==> config.mk <==
export PLATFORM = ihp-sg13g2
export DESIGN_NAME = sig_verify_scheduler_flat
export DESIGN_NICKNAME = d
export VERILOG_FILES = /design/src/rtl/sig_sched_pkg.sv /design/src/rtl/sig_verify_scheduler_if.sv /design/src/rtl/sig_verify_scheduler_rr_arbiter.sv /design/src/rtl/sig_verify_scheduler.sv /design/src/flat_wrapper.sv
export SDC_FILE = /design/constraint.sdc
export NUM_CORES = 1
export LEC_CHECK = 0
export BUFFER_PORTS_ARGS = -buffer_cell sg13g2_buf_1
export CORE_ASPECT_RATIO = 1.4
export CORE_MARGIN = 22
export CORE_UTILIZATION = 30
export DETAILED_ROUTE_END_ITERATION = 12
export SYNTH_ARGS = -nofsm -noshare
export SYNTH_HDL_FRONTEND = slang
export SYNTH_SLANG_ARGS = --single-unit
==> constraint.sdc <==
create_clock -name clk -period 1.9 [get_ports clk]
set_input_delay 0.19 -clock clk [delete_from_list [all_inputs] [get_ports clk]]
set_output_delay 0.19 -clock clk [all_outputs]
set_load 0.01 [all_outputs]
==> src/rtl/sig_sched_pkg.sv <==
// Shared types and helpers for the signature-verifier scheduler: FSM states,
// the in-flight tag record and the saturating counter step.
package sig_sched_pkg;

    localparam int SIG_W  = 32;
    localparam int STAT_W = 16;

    typedef enum logic [1:0] {
        IDLE   = 2'd0,
        ACTIVE = 2'd1,
        DRAIN  = 2'd2
    } state_t;

    typedef struct packed {
        logic       valid;
        logic [2:0] id;
    } tag_t;

    function automatic logic [STAT_W-1:0] sat_inc(input logic [STAT_W-1:0] value);
        return (value == 16'hFFFF) ? value : value + 16'd1;
    endfunction

endpackage

==> src/rtl/sig_verify_scheduler_if.sv <==
// Requester, verifier and result signals of the scheduler; the master side is
// the requesters plus the verifier, the slave side is the scheduler.
interface sig_verify_scheduler_if #(
    parameter int N_REQ = 4
) ();
    import sig_sched_pkg::*;

    localparam int ID_W = $clog2(N_REQ);

    logic [N_REQ-1:0]       req_valid;
    logic [N_REQ*SIG_W-1:0] req_sig;
    logic [N_REQ-1:0]       req_ready;
    logic [SIG_W-1:0]       vf_sig;
    logic                   vf_match;
    logic [N_REQ-1:0]       rsp_valid;
    logic [ID_W-1:0]        rsp_id;
    logic                   rsp_match;

    modport master (
        output req_valid, req_sig, vf_match,
        input  req_ready, vf_sig, rsp_valid, rsp_id, rsp_match
    );

    modport slave (
        input  req_valid, req_sig, vf_match,
        output req_ready, vf_sig, rsp_valid, rsp_id, rsp_match
    );

endinterface

==> src/rtl/sig_verify_scheduler_rr_arbiter.sv <==
// N-way round-robin arbiter: combinational one-hot grant, priority pointer
// moves to the slot after the winner whenever advance is asserted.
module rr_arbiter #(
    parameter int N = 4
) (
    input  logic                 clk,
    input  logic                 rst,
    input  logic                 enable,
    input  logic                 advance,
    input  logic [N-1:0]         req,
    output logic [N-1:0]         grant,
    output logic [$clog2(N)-1:0] grant_idx
);
    localparam int IW = $clog2(N);

    logic [IW-1:0] ptr_r;
    logic          found_s;

    // Search from the pointer upward (wrapping) for the first valid requester.
    always_comb begin
        grant     = {N{1'b0}};
        grant_idx = {IW{1'b0}};
        found_s   = 1'b0;
        for (int k = 0; k < N; k++) begin
            if (enable && !found_s && req[(int'(ptr_r) + k) % N]) begin
                found_s   = 1'b1;
                grant_idx = IW'((int'(ptr_r) + k) % N);
            end else begin
                found_s   = found_s;
            end
        end
        if (found_s) begin
            grant = {{(N-1){1'b0}}, 1'b1} << grant_idx;
        end else begin
            grant = {N{1'b0}};
        end
    end

    // Priority pointer: the slot after the last winner becomes highest priority.
    always_ff @(posedge clk or posedge rst) begin
        if (rst) begin
            ptr_r <= {IW{1'b0}};
        end else if (advance) begin
            ptr_r <= (grant_idx == IW'(N - 1)) ? {IW{1'b0}} : grant_idx + IW'(1);
        end else begin
            ptr_r <= ptr_r;
        end
    end

endmodule

==> src/rtl/sig_verify_scheduler.sv <==
// Shares one signature-verifier pipeline among N_REQ requesters, tagging each
// issued signature so its match result is routed back to the issuer.
module sig_verify_scheduler
    import sig_sched_pkg::*;
#(
    parameter int N_REQ         = 4,
    parameter int MATCH_LATENCY = 2
) (
    input  logic                  clk,
    input  logic                  rst,
    input  logic                  en,
    input  logic                  stat_clr,
    output logic                  busy,
    output logic [STAT_W-1:0]     stat_issued,
    output logic [STAT_W-1:0]     stat_matched,
    sig_verify_scheduler_if.slave bus
);
    localparam int ID_W = $clog2(N_REQ);

    state_t             state_r;
    state_t             state_next_s;
    logic [N_REQ-1:0]   grant_s;
    logic [ID_W-1:0]    grant_idx_s;
    logic               issue_ok_s;
    logic               hs_s;
    logic               inflight_s;
    logic [SIG_W-1:0]   sel_sig_s;
    tag_t               new_tag_s;
    tag_t               tail_s;
    tag_t               tags_r [MATCH_LATENCY+1];
    logic [SIG_W-1:0]   vf_sig_r;
    logic [N_REQ-1:0]   rsp_valid_r;
    logic [ID_W-1:0]    rsp_id_r;
    logic               rsp_match_r;
    logic               busy_r;
    logic [STAT_W-1:0]  issued_r;
    logic [STAT_W-1:0]  matched_r;

    // en gates grants in the same cycle it falls, not only after the state moves.
    assign issue_ok_s = (state_r == ACTIVE) && en;
    assign hs_s       = |grant_s;

    rr_arbiter #(.N(N_REQ)) u_arb (
        .clk       (clk),
        .rst       (rst),
        .enable    (issue_ok_s),
        .advance   (hs_s),
        .req       (bus.req_valid),
        .grant     (grant_s),
        .grant_idx (grant_idx_s)
    );

    assign bus.req_ready = grant_s;
    assign bus.vf_sig    = vf_sig_r;
    assign bus.rsp_valid = rsp_valid_r;
    assign bus.rsp_id    = rsp_id_r;
    assign bus.rsp_match = rsp_match_r;
    assign busy          = busy_r;
    assign stat_issued   = issued_r;
    assign stat_matched  = matched_r;

    // Granted signature, new tag, pipeline tail and in-flight summary.
    always_comb begin
        sel_sig_s       = bus.req_sig[int'(grant_idx_s)*SIG_W +: SIG_W];
        new_tag_s.valid = hs_s;
        new_tag_s.id    = 3'(grant_idx_s);
        tail_s          = tags_r[MATCH_LATENCY];
        inflight_s      = 1'b0;
        for (int k = 0; k <= MATCH_LATENCY; k++) begin
            inflight_s = inflight_s | tags_r[k].valid;
        end
    end

    // State register.
    always_ff @(posedge clk or posedge rst) begin
        if (rst) begin
            state_r <= IDLE;
        end else begin
            state_r <= state_next_s;
        end
    end

    // Next-state logic; DRAIN ignores en so re-entry always passes through IDLE.
    always_comb begin
        state_next_s = state_r;
        case (state_r)
            IDLE: begin
                if (en) begin
                    state_next_s = ACTIVE;
                end else begin
                    state_next_s = IDLE;
                end
            end
            ACTIVE: begin
                if (!en) begin
                    state_next_s = inflight_s ? DRAIN : IDLE;
                end else begin
                    state_next_s = ACTIVE;
                end
            end
            DRAIN: begin
                if (!inflight_s) begin
                    state_next_s = IDLE;
                end else begin
                    state_next_s = DRAIN;
                end
            end
            default: state_next_s = IDLE;
        endcase
    end

    // busy mirrors the state register without a combinational decode.
    always_ff @(posedge clk or posedge rst) begin
        if (rst) begin
            busy_r <= 1'b0;
        end else begin
            busy_r <= (state_next_s != IDLE);
        end
    end

    // Verifier input: granted signature, or zero when nothing is issued.
    always_ff @(posedge clk or posedge rst) begin
        if (rst) begin
            vf_sig_r <= 32'h0;
        end else if (hs_s) begin
            vf_sig_r <= sel_sig_s;
        end else begin
            vf_sig_r <= 32'h0;
        end
    end

    // Tag pipeline shifts every cycle so the tail lines up with vf_match.
    always_ff @(posedge clk or posedge rst) begin
        if (rst) begin
            for (int k = 0; k <= MATCH_LATENCY; k++) begin
                tags_r[k] <= '{valid: 1'b0, id: 3'd0};
            end
        end else begin
            tags_r[0] <= new_tag_s;
            for (int k = 1; k <= MATCH_LATENCY; k++) begin
                tags_r[k] <= tags_r[k-1];
            end
        end
    end

    // Result stage: strobe for one cycle; id and match hold between results.
    always_ff @(posedge clk or posedge rst) begin
        if (rst) begin
            rsp_valid_r <= {N_REQ{1'b0}};
            rsp_id_r    <= {ID_W{1'b0}};
            rsp_match_r <= 1'b0;
        end else if (tail_s.valid) begin
            rsp_valid_r <= {{(N_REQ-1){1'b0}}, 1'b1} << tail_s.id;
            rsp_id_r    <= ID_W'(tail_s.id);
            rsp_match_r <= bus.vf_match;
        end else begin
            rsp_valid_r <= {N_REQ{1'b0}};
        end
    end

    // Saturating statistics; clear wins over a same-cycle increment.
    always_ff @(posedge clk or posedge rst) begin
        if (rst) begin
            issued_r  <= 16'h0;
            matched_r <= 16'h0;
        end else if (stat_clr) begin
            issued_r  <= 16'h0;
            matched_r <= 16'h0;
        end else begin
            if (hs_s) begin
                issued_r <= sat_inc(issued_r);
            end
            if ((|rsp_valid_r) && rsp_match_r) begin
                matched_r <= sat_inc(matched_r);
            end
        end
    end

endmodule

==> src/flat_wrapper.sv <==
// flat-port wrapper written by rule: the top's interface ports become plain ports
module sig_verify_scheduler_flat import sig_sched_pkg::*;
#(
    parameter int N_REQ         = 4,
    parameter int MATCH_LATENCY = 2
)
  (clk, rst, en, stat_clr, busy, stat_issued, stat_matched, bus_req_valid, bus_req_sig, bus_vf_match, bus_req_ready, bus_vf_sig, bus_rsp_valid, bus_rsp_id, bus_rsp_match);
  sig_verify_scheduler_if #(.N_REQ(N_REQ)) bus_i ();
  input  logic clk;
  input  logic rst;
  input  logic en;
  input  logic stat_clr;
  output logic busy;
  output logic [STAT_W-1:0] stat_issued;
  output logic [STAT_W-1:0] stat_matched;
  input wire logic [$bits(bus_i.req_valid)-1:0] bus_req_valid;
  input wire logic [$bits(bus_i.req_sig)-1:0] bus_req_sig;
  input wire logic [$bits(bus_i.vf_match)-1:0] bus_vf_match;
  output wire logic [$bits(bus_i.req_ready)-1:0] bus_req_ready;
  output wire logic [$bits(bus_i.vf_sig)-1:0] bus_vf_sig;
  output wire logic [$bits(bus_i.rsp_valid)-1:0] bus_rsp_valid;
  output wire logic [$bits(bus_i.rsp_id)-1:0] bus_rsp_id;
  output wire logic [$bits(bus_i.rsp_match)-1:0] bus_rsp_match;
  assign bus_i.req_valid = bus_req_valid;
  assign bus_i.req_sig = bus_req_sig;
  assign bus_i.vf_match = bus_vf_match;
  assign bus_req_ready = bus_i.req_ready;
  assign bus_vf_sig = bus_i.vf_sig;
  assign bus_rsp_valid = bus_i.rsp_valid;
  assign bus_rsp_id = bus_i.rsp_id;
  assign bus_rsp_match = bus_i.rsp_match;
  sig_verify_scheduler #(.N_REQ(N_REQ), .MATCH_LATENCY(MATCH_LATENCY)) u_core (.clk(clk), .rst(rst), .en(en), .stat_clr(stat_clr), .busy(busy), .stat_issued(stat_issued), .stat_matched(stat_matched), .bus(bus_i));
endmodule
==> impl_results.md, run 1 <==
* DIE AREA at ~44000 sq um
* Synth warn at 1
* RePlAce Congestion at about 0.62
* Register area share after synthesis at slightly above 50%
* Pre-antenna DRT Iters at 6
* Max Slew Vio Count at 0
* Total GRT Usage at ~7.4%
* CTS tree: done
* Inst Count DP at roughly 730
* Slowest stage delay, CP at 0.25 ns
* Port Buf Inserts at between 200 and 250
* Most frequent cell after synthesis: nand4_1
* Crit path kind: reg -> out
* Fmax at just under 0.6 GHz
* # diodes at 0
* FF-to-FF path depth at 5
* Worst slew pin tran at 0.4836 ns
* Reg2reg setup slack at 0.36 ns
* Hold Buf Count CTS at 0
* Die width at 184.0 microns
* Syn-to-layout area delta at 31.65%
* CORE AREA at between 20000 and 30000 sq um
* Mapped cell area at approximately 8200 sq um
* Final setup vio count at 0
* Post-synth top area cell: dfrbpq_1
* Flop pwr share at between 40% and 50%
* Setup crit start kind: flop
* CTS clk-pin slew, worst paths at 0.03 ns
* Die height at about 240 microns
* Crit path capture type: output pin
* Hold WC Path Type: in -> reg
* Total chip power at roughly 5.6 mW
* Post-synthesis compound-gate area fraction at 2.117%
* H-tree levels at 4
* Slew HR at 80.71%
* First DRT Iteration DRCs at 376
* Post-synthesis xor/xnor area fraction at approximately 3.5%
* Tmin final at 1.683 ns
* Commonest cells in the synthesized netlist: nand4_1, dfrbpq_1, buf_1
* Share of post-route cells with drive strength above 1 at under 10%
* DR DRC count at 0
* Cell internal pwr at 4.278 mW
* FF+latch count, synth at 85
* Final ANT Viol Nets at 0
* Vias at between 4000 and 5000
* Fillers at 1684
* Root Buffer: buf_8
* Status: finished, violations left
* Fin area at ~11000 sq um
* Initial antenna violation count at 0
* Largest net degree at the start of global routing at 17
* Clock buffer depth at 2
* First-pass GRT wire length at 36020 microns
* Final Non-Filler Cells at around 760
* Clock sink count at 85
* Critical-path maximum fanout at 6
* Clock latency on the worst-skew pair at 0.30 ns
* FP Rows at 51
* Slowest CP cell: dfrbpq_1
* Grt ovf at 0
* Mapped Nets at ~620
* Library cells used by synthesis at 30
* Synth Instances at about 490
* Routed WL at about 24000 microns
* I/O pins at about 210
* Final Net Count at between 800 and 900
* Syn avg cell area at 16.89 sq um
* Required time worst endpoint at around 1.7 ns
* Leak at between 1000 and 1500 nW
* Post-cts resize count at 0
* Post-DP Area at 10020 sq um
* RSZ-0062 raised after global routing: false
* Max-Cap Viols at 0
* Fraction of synthesized area in multiplexers at around 1.1%
* Final hold vios at 0
* Share of the synthesized area in the top cell type at 50.62%
* Vias in the first global route at just under 5000
* Final setup TNS at 0 ns
* Max-fanout violation count at 1
* Comb pwr share at about 18%
* Final period utilization at between 80% and 90%
* Num CTS Buffers at 17
* Tapcell Cnt at 0
* Simple-gate area share of the yosys netlist at between 30% and 40%
* Hold slack at between 0.06 and 0.07 ns
* Synth area leaders: dfrbpq_1, nand4_1, buf_1, nor2_1, xnor2_1
* DP HPWL at between 15000 and 20000 microns
* Largest family of logic cells by synthesized area: simple AND/OR/NAND/NOR gates
* Clk pwr share at between 30% and 40%
* Hold Path Cell Cnt at 3
* Initial core utilization at 30.55%
* Top_reg_cell synth: dfrbpq_1
* Worst-path cell chain: mux2_1, nor2b_1, or3_1, nor2_1, nor3_1, buf_1
* Sw power at 1.287 mW
* Crit path DAT at about 1.5 ns
* Failing checks: fanout limit
* Post-CTS Setup Repair Bufs at 0
* Peak supply drop at roughly 37 mV
* Via/cell ratio at 6.379
* Power Dens Cells at about 510 nW/um^2
* Switching share of power at a little under a quarter
* Layout Skew at 0.005790 ns
* DR WL/cell at roughly 31 microns
placed cells by master (no fill, tap or decap), types with 9 or more instances in the layout:
cell type / synthesis / layout
buf_1: 36 / 288
nand4_1: 170 / 170
dfrbpq_1: 85 / 85
nor2_1: 30 / 30
inv_1: 15 / 26
buf_16: 0 / 16
nor3_1: 14 / 14
and2_1: 13 / 13
xnor2_1: 12 / 12
nand2_1: 11 / 11
nor4_1: 10 / 10
o21ai_1: 9 / 9
power groups by stage:
stage / sequential, mW / clock, mW / combinational, mW
6_report: 2.72 / 1.86 / 0.980
5_1_grt: 2.74 / 1.98 / 1.09
4_1_cts: 2.73 / 1.91 / 0.983
3_5_place_dp: 2.75 / 0 / 0.981
3_3_place_gp: 2.75 / 0 / 0.981
2_1_floorplan: 2.76 / 0 / 0.529
kinds of logic after synthesis:
| kind of cell | Yosys count |
|---|---|
| and+or+nand+nor | 288 |
| xor gates and xnor gates | 20 |
| DFF | 85 |
| AOI/OAI and AO/OA | 18 |
| buffers and inverters | 71 |
| muxes | 5 |
area by class of cell:
cell class	instances	area [sq um]	share of cell area [%]
sequential	85	4164	38.45
clock inverter	11	59.88	0.5529
multi-input combinational	331	3500	32.32
inverter	16	88.91	0.8209
clock buffer	17	749.3	6.919
timing repair buffer	302	2268	20.94
flip-flops by register name (all words and copies together), names as in the netlist:
name and flops:
u_core.bus.rsp_match 1, u_core.busy 1, u_core.bus.rsp_id 2, u_core.bus.rsp_valid 4
u_core.tags_r 9, u_core.bus.vf_sig 32, u_core.u_arb.ptr_r 2, u_core.stat_issued 16
u_core.stat_matched 16, u_core.state_r 2
routing by layer:
| metal | share of wire [%] | track usage [%] | wire length (microns) | vias up |
|---|---|---|---|---|
| Metal5 | 0.0042 | 0 | 1 | - |
| Metal4 | 3.5 | 0 | 831 | 2 |
| Metal3 | 44 | 11.29 | 10520 | 172 |
| Metal2 | 52 | 19.10 | 12540 | 2225 |
| Metal1 | - | - | - | 2462 |
through the flow:
stage	worst slack (ns)	utilization (%)
floorplan	0.03076	-
global placement	0.2483	37.21
detailed placement	0.1732	37.21
CTS	0.04260	40.21
global route	0.02368	40.22
finish	0.2175	40.22
worst paths after layout:
kind | end | from
min reg2reg | u_core.tags_r[1]$_DFF_PP0_ | u_core.tags_r[5]$_DFF_PP0_
min | u_core.bus.rsp_match$_DFFE_PP0P_ | bus_vf_match
min in group asynchronous | u_core.stat_matched[9]$_DFFE_PP0P_ | rst
max | bus_req_ready[0] | u_core.u_arb.ptr_r[1]$_DFFE_PP0P_
max reg2reg | u_core.stat_matched[14]$_DFFE_PP0P_ | u_core.stat_matched[1]$_DFFE_PP0P_
max in group asynchronous | u_core.bus.vf_sig[21]$_DFF_PP0_ | rst
critical path, delay by kind of cell, from the launching register on:
kind / cells / cell delay (ns)
muxes: 1 / 0.19
buffers and inverters: 1 / 0.17
and+or+nand+nor: 4 / 0.59
DFF: 1 / 0.25
(Power assumes the default switching activity.)
==> run 2, diff against run 1 <==
==> constraint.sdc (replaced) <==
create_clock -name clk -period 1.4 [get_ports clk]
set_input_delay 0.14 -clock clk [delete_from_list [all_inputs] [get_ports clk]]
set_output_delay 0.14 -clock clk [all_outputs]
set_load 0.01 [all_outputs]
==> run 2 against run 1 <==
The run still ends with fanout limit unresolved. Non-clock buffer count is 29 higher. Cell area is 4.7% higher. Register-to-register slack worse by 0.26 ns. Clock power is 36% higher. Sequential power is 36% higher. Clock skew is 0.0030 ns lower. Routed wire length is 0.89% higher. Worst setup slack worse by 0.18 ns. Clock-buffer cell count stayed put. Via count is 0.62% higher. Power is 41% higher.
==> impl_results.md, run 2 (synthesis results as in run 1) <==
* Crit path DAT at about 1.2 ns
* Vias at between 4000 and 5000
* Final setup TNS at 0 ns
* Most frequent cells in the layout: buf_1, nand4_1, dfrbpq_1
* CTS clk-pin slew, worst paths at 0.03 ns
* Inst Count DP at 758
* Hold slack at 0.05372 ns
* RePlAce Congestion at 0.6157
* RR Startpoint: u_core.state_r[1]$_DFF_PP0_
* Power Dens Cells at around 690 nW/um^2
* Via/cell ratio at roughly 6.2
* Max-fanout violation count at 1
* Total GRT Usage at approximately 7.3%
* Die height at between 200 and 250 microns
* DIE AREA at 44140 sq um
* First DRT Iteration DRCs at 269
* Peak supply drop at around 17 mV
* CORE AREA at around 27000 sq um
* Worst slew pin tran at 0.2717 ns
* Post-DP Area at 10410 sq um
* Crit path capture type: output pin
* Final ANT Viol Nets at 0
* HP Start: bus_req_sig[19]
* Clock buffer depth at 2
* Routed WL at approximately 24000 microns
* FF-to-FF path depth at 9
* Status: finished, violations left
* Commonest non-fill, non-tap cell in the layout: buf_1
* Hold WC Path Type: in -> reg
* Failing checks: fanout limit
* Max Slew Vio Count at 0
* Initial core utilization at 30.55%
* Clock sink count at 85
* Final period utilization at 97.19%
* Fin area at ~11000 sq um
* Reg2reg setup slack at about 0.10 ns
* Hold EP: u_core.bus.vf_sig[19]$_DFF_PP0_
* Port Buf Inserts at 212
* Die width at about 180 microns
* Setup crit start kind: flop
* Layout Skew at 0.002750 ns
* Metal2 Wirelength at approximately 13000 microns
* FP Rows at just over 50
* Required time worst endpoint at about 1.3 ns
* Max-Cap Viols at 0
* Vias in the first global route at between 4000 and 5000
* DP HPWL at slightly above 20000 microns
* Crit path kind: reg -> out
* H-tree levels at 4
* DR DRC count at 0
* I/O pins at ~210
* Final Non-Filler Cells at 791
* Grt ovf at 0
* Clock latency on the worst-skew pair at 0.29 ns
* Metal4 wire length at between 600 and 700 microns
* Fmax at roughly 0.73 GHz
* Syn-to-layout area delta at 37.87%
* Slew HR at between 80% and 90%
* # diodes at 0
* Final Net Count at slightly above 900
* Root Buffer: buf_8
* Final core utilization at roughly 42%
* Max FFs per register at 32
* Share of post-route cells with drive strength above 1 at 9.861%
* CTS tree: done
* Leak at approximately 1000 nW
* Final hold vios at 0
* RSZ-0062 raised after global routing: true
* Pre-antenna DRT Iters at 5
* DR WL/cell at 30.47 microns
* Critical-path maximum fanout at 5
* Tapcell Cnt at 0
* Largest net degree at the start of global routing at 17
* Num CTS Buffers at 17
* Final setup vio count at 0
* Tmin final at about 1.4 ns
* Hold Path Cell Cnt at 3
* Fillers at about 1700
* Initial antenna violation count at 0
* Metal3 Wirelength at 10450 microns
* First-pass GRT wire length at approximately 36000 microns
* Worst R2R End: u_core.bus.vf_sig[13]$_DFF_PP0_
[run 2: cell types whose count changed in the layout (fill, tap and decap cells not counted), moves of 4 or more]
cell / change
buf_2: +21
buf_8: +13
buf_1: -6
nor3_1: -4
nor3_2: +4
[run 2: layout make-up]
type / count / area, sq um / area share, %
inverter: 16 / 94.35 / 0.8319
clock buffer: 17 / 749.3 / 6.607
multi-input combinational: 331 / 3534 / 31.16
timing repair buffer: 331 / 2738 / 24.14
sequential: 85 / 4166 / 36.73
clock inverter: 11 / 59.88 / 0.5279
[run 2: power breakdown]
group	total (mW)	internal, mW	switching (mW)
sequential	3.69	3.62	0.0707
combinational	1.61	0.689	0.920
clock	2.53	1.73	0.800
[run 2: metrics by stage]
| step | setup slack (ns) | power (mW) |
|---|---|---|
| after global placement | 0.06631 | 5.260 |
| after CTS | 0.002352 | 7.862 |
| after floorplan | 0.1550 | 4.457 |
| final | 0.03928 | 7.830 |
| after global routing | -0.03817 | 8.149 |
| after detailed placement | -0.005839 | 5.266 |
[run 2: repair_timing]
item,CTS,global route
resized for setup,7,12
pin swaps,2,1
hold endpoints to repair,1,0
setup buffers,1,3
hold buffers,1,0
setup endpoints to repair,4,22
[run 2: worst max path at each step]
stage	slack (ns)	cells after the start	end	from
final	0.04	7	bus_req_ready[1]	u_core.u_arb.ptr_r[1]$_DFFE_PP0P_
after global routing	-0.04	7	bus_req_ready[1]	u_core.u_arb.ptr_r[1]$_DFFE_PP0P_
after CTS	0.002	7	bus_req_ready[1]	u_core.u_arb.ptr_r[1]$_DFFE_PP0P_
after detailed placement	-0.006	9	u_core.bus.vf_sig[14]$_DFF_PP0_	bus_req_valid[2]
after global placement	0.07	8	u_core.bus.vf_sig[2]$_DFF_PP0_	bus_req_valid[2]
after floorplan	0.16	5	u_core.stat_issued[14]$_DFFE_PP0P_	u_core.stat_issued[5]$_DFFE_PP0P_
[run 2: worst max-delay path: stages (launching register included)]
cell      delay [ns]
dfrbpq_2        0.20
mux2_1          0.15
nor2b_2         0.04
or3_1           0.17
buf_8           0.09
buf_4           0.08
nor3_2          0.08
buf_2           0.12
[run 2: metal layers]
metal   global-route usage [%]  up-vias  part of all wire, %
Metal5                       0        -                0.050
Metal4                  0.1109        4                  2.9
Metal1                       -     2524                    -
Metal2                   19.06     2235                   54
Metal3                   11.07      128                   43
==> run 3, diff against run 2 <==
==> constraint.sdc (replaced) <==
create_clock -name clk -period 1.6 [get_ports clk]
set_input_delay 0.16 -clock clk [delete_from_list [all_inputs] [get_ports clk]]
set_output_delay 0.16 -clock clk [all_outputs]
set_load 0.01 [all_outputs]
==> run 3 against run 2 <==
Clock-buffer cell count stayed put. Final cell count is 1.0% lower. Critical path depth is 1 lower. Power is 14% lower. Global-route usage is 0.13 points higher. Hold slack worse by 0.013 ns. Critical path type unchanged. Largest power group unchanged. The flow still finishes with violations (fanout limit). Die area stayed put. Sequential cell count stayed put. Sequential share of layout area is 0.89 points higher. Routed wire length hardly changed. Sequential power is 12% lower.
==> impl_results.md, run 3 (synthesis results as in run 1) <==
* Status: finished, violations left
* Failing checks: fanout limit
* Final period utilization at between 90 and 100%
* Worst-path cell chain: nand2_1, a221oi_1, nor2_2, buf_1, nor3_1, buf_2
* I/O pins at around 210
* Gr busiest metal: Metal2
* Root Buffer: buf_8
* FP Rows at 51
* Final hold vios at 0
* Slowest stage delay, CP at roughly 0.22 ns
* Syn-to-layout area delta at 34.61%
* Final ANT Viol Nets at 0
* Tapcell Cnt at 0
* Delay-heaviest family, CP: simple AND/OR/NAND/NOR gates
* Metal2 Resource Use GR at 19.68%
* Share of post-route cells with drive strength above 1 at 5.875%
* Clock buffer depth at 2
* Fmax at 0.6729 GHz
* Routed WL at 24120 microns
* RePlAce Congestion at between 0.6 and 0.7
* Worst R2R End: u_core.bus.vf_sig[18]$_DFF_PP0_
* Crit path kind: reg -> out
* Crit path DAT at 1.33 ns
* Pre-antenna DRT Iters at 5
* Buffers plus inverters on the worst setup path at 2
* FF-to-FF path depth at 8
* Vias in the first global route at 4910
* Final Non-Filler Cells at 783
* Min setup slack post-route at 0.1139 ns
* Max-Cap Viols at 0
* Post-DP Area at approximately 10000 sq um
* # diodes at 0
* Reg2reg setup slack at roughly 0.20 ns
* Peak supply drop at roughly 6.6 mV
* Fillers at about 1700
* CTS tree: done
* Metal3 usage in global routing at approximately 11%
* Tmin final at between 1 and 1.5 ns
* Slowest CP cell: dfrbpq_2
* Initial antenna violation count at 0
* CORE AREA at 26930 sq um
* Max-fanout violation count at 1
* Required time worst endpoint at between 1 and 1.5 ns
* Initial core utilization at between 30% and 40%
* Vias at 4889
* DP HPWL at 20380 microns
* DR WL/cell at just over 30 microns
* H-tree levels at 4
* Total GRT Usage at under 10%
* Inst Count DP at 754
* Commonest non-fill, non-tap cell in the layout: buf_1
* Hold slack at between 0.04 and 0.05 ns
* Most frequent cells in the layout: buf_1, nand4_1, dfrbpq_1
* CP Launch Point: u_core.u_arb.ptr_r[1]$_DFFE_PP0P_
* First DRT Iteration DRCs at between 200 and 300
* Layout Skew at about 0.0096 ns
* Leak at ~1000 nW
* Crit path capture type: output pin
* Hold Buf Count CTS at 0
* Die height at around 240 microns
* Port Buf Inserts at 212
* RR Startpoint: u_core.u_arb.ptr_r[1]$_DFFE_PP0P_
* Grt ovf at 0
* DIE AREA at ~44000 sq um
* Seq. cell area at about 4200 sq um
* Final setup vio count at 0
* Largest net degree at the start of global routing at 17
* Die width at 184.0 microns
* Max FFs per register at 32
* CTS clk-pin slew, worst paths at roughly 0.030 ns
* GR Util Metal4 at 0.3832%
* Via/cell ratio at about 6.2
* Hold EP: u_core.stat_matched[13]$_DFFE_PP0P_
* Footprint of the multi-input gates at approximately 3500 sq um
* Fin area at ~11000 sq um
* Clock latency on the worst-skew pair at ~0.3 ns
* Critical-path maximum fanout at 5
* Total chip power at roughly 6.7 mW
* Slew HR at between 80% and 90%
* HP Start: stat_clr
* Hold Path Cell Cnt at 2
* First-pass GRT wire length at 36430 microns
* Clock sink count at between 80 and 90
* Worst slew pin tran at 0.3619 ns
* DR DRC count at 0
* Power Dens Cells at around 600 nW/um^2
* Hold WC Path Type: in -> reg
* Max Slew Vio Count at 0
* Dpl ws at between 0.03 and 0.04 ns
* Final Net Count at ~910
* Num CTS Buffers at 17
* Setup crit start kind: flop
[run 3: cell types whose count changed in the layout (fill, tap and decap cells not counted), moves of 2 or more]
cell | before | now
buf_4 | 4 | 2
nor3_2 | 4 | 1
buf_8 | 16 | 8
buf_2 | 29 | 10
nor3_1 | 10 | 13
buf_1 | 282 | 304
[run 3: cell type report]
class                           instances  share of cell area, %
Clock inverter                         11                 0.5407
Timing Repair Buffer                  323                  22.50
Clock buffer                           17                  6.767
Multi-Input combinational cell        331                  31.72
Sequential cell                        85                  37.62
Inverter                               16                 0.8520
[run 3: repair_timing]
item | CTS | global route
pin swaps | 0 | 4
resized for setup | 2 | 7
setup endpoints to repair | 2 | 12
setup buffers | 0 | 1
cloned | 0 | 0
[run 3: worst max path at each step]
| stage | to | depth (start not counted) |
|---|---|---|
| 2_1_floorplan | u_core.stat_issued[14]$_DFFE_PP0P_ | 5 |
| 3_3_place_gp | u_core.bus.vf_sig[15]$_DFF_PP0_ | 9 |
| 3_5_place_dp | u_core.bus.vf_sig[20]$_DFF_PP0_ | 9 |
| 4_1_cts | bus_req_ready[0] | 6 |
| 5_1_grt | bus_req_ready[0] | 6 |
| 6_report | bus_req_ready[0] | 6 |
[run 3: through the flow]
| stage | setup TNS, ns | utilization, % |
|---|---|---|
| detailed placement | 0 | 38.00 |
| global route | -0.01283 | 41.12 |
| global placement | 0 | 38.00 |
| CTS | 0 | 41.01 |
| finish | 0 | 41.12 |
| floorplan | 0 | - |
[run 3: per-layer routing]
metal / vias up / wire length [microns]
Metal2: 2189 / 12820
Metal5: - / 25
Metal3: 181 / 10090
Metal4: 2 / 1189
Metal1: 2517 / -
[run 3: report_power, final]
| part | internal, mW | total, mW | switching, mW |
|---|---|---|---|
| Combinational | 0.483 | 1.26 | 0.782 |
| Sequential | 3.17 | 3.23 | 0.0666 |
| Clock | 1.52 | 2.21 | 0.698 |
| Total | 5.16 | 6.71 | 1.55 |
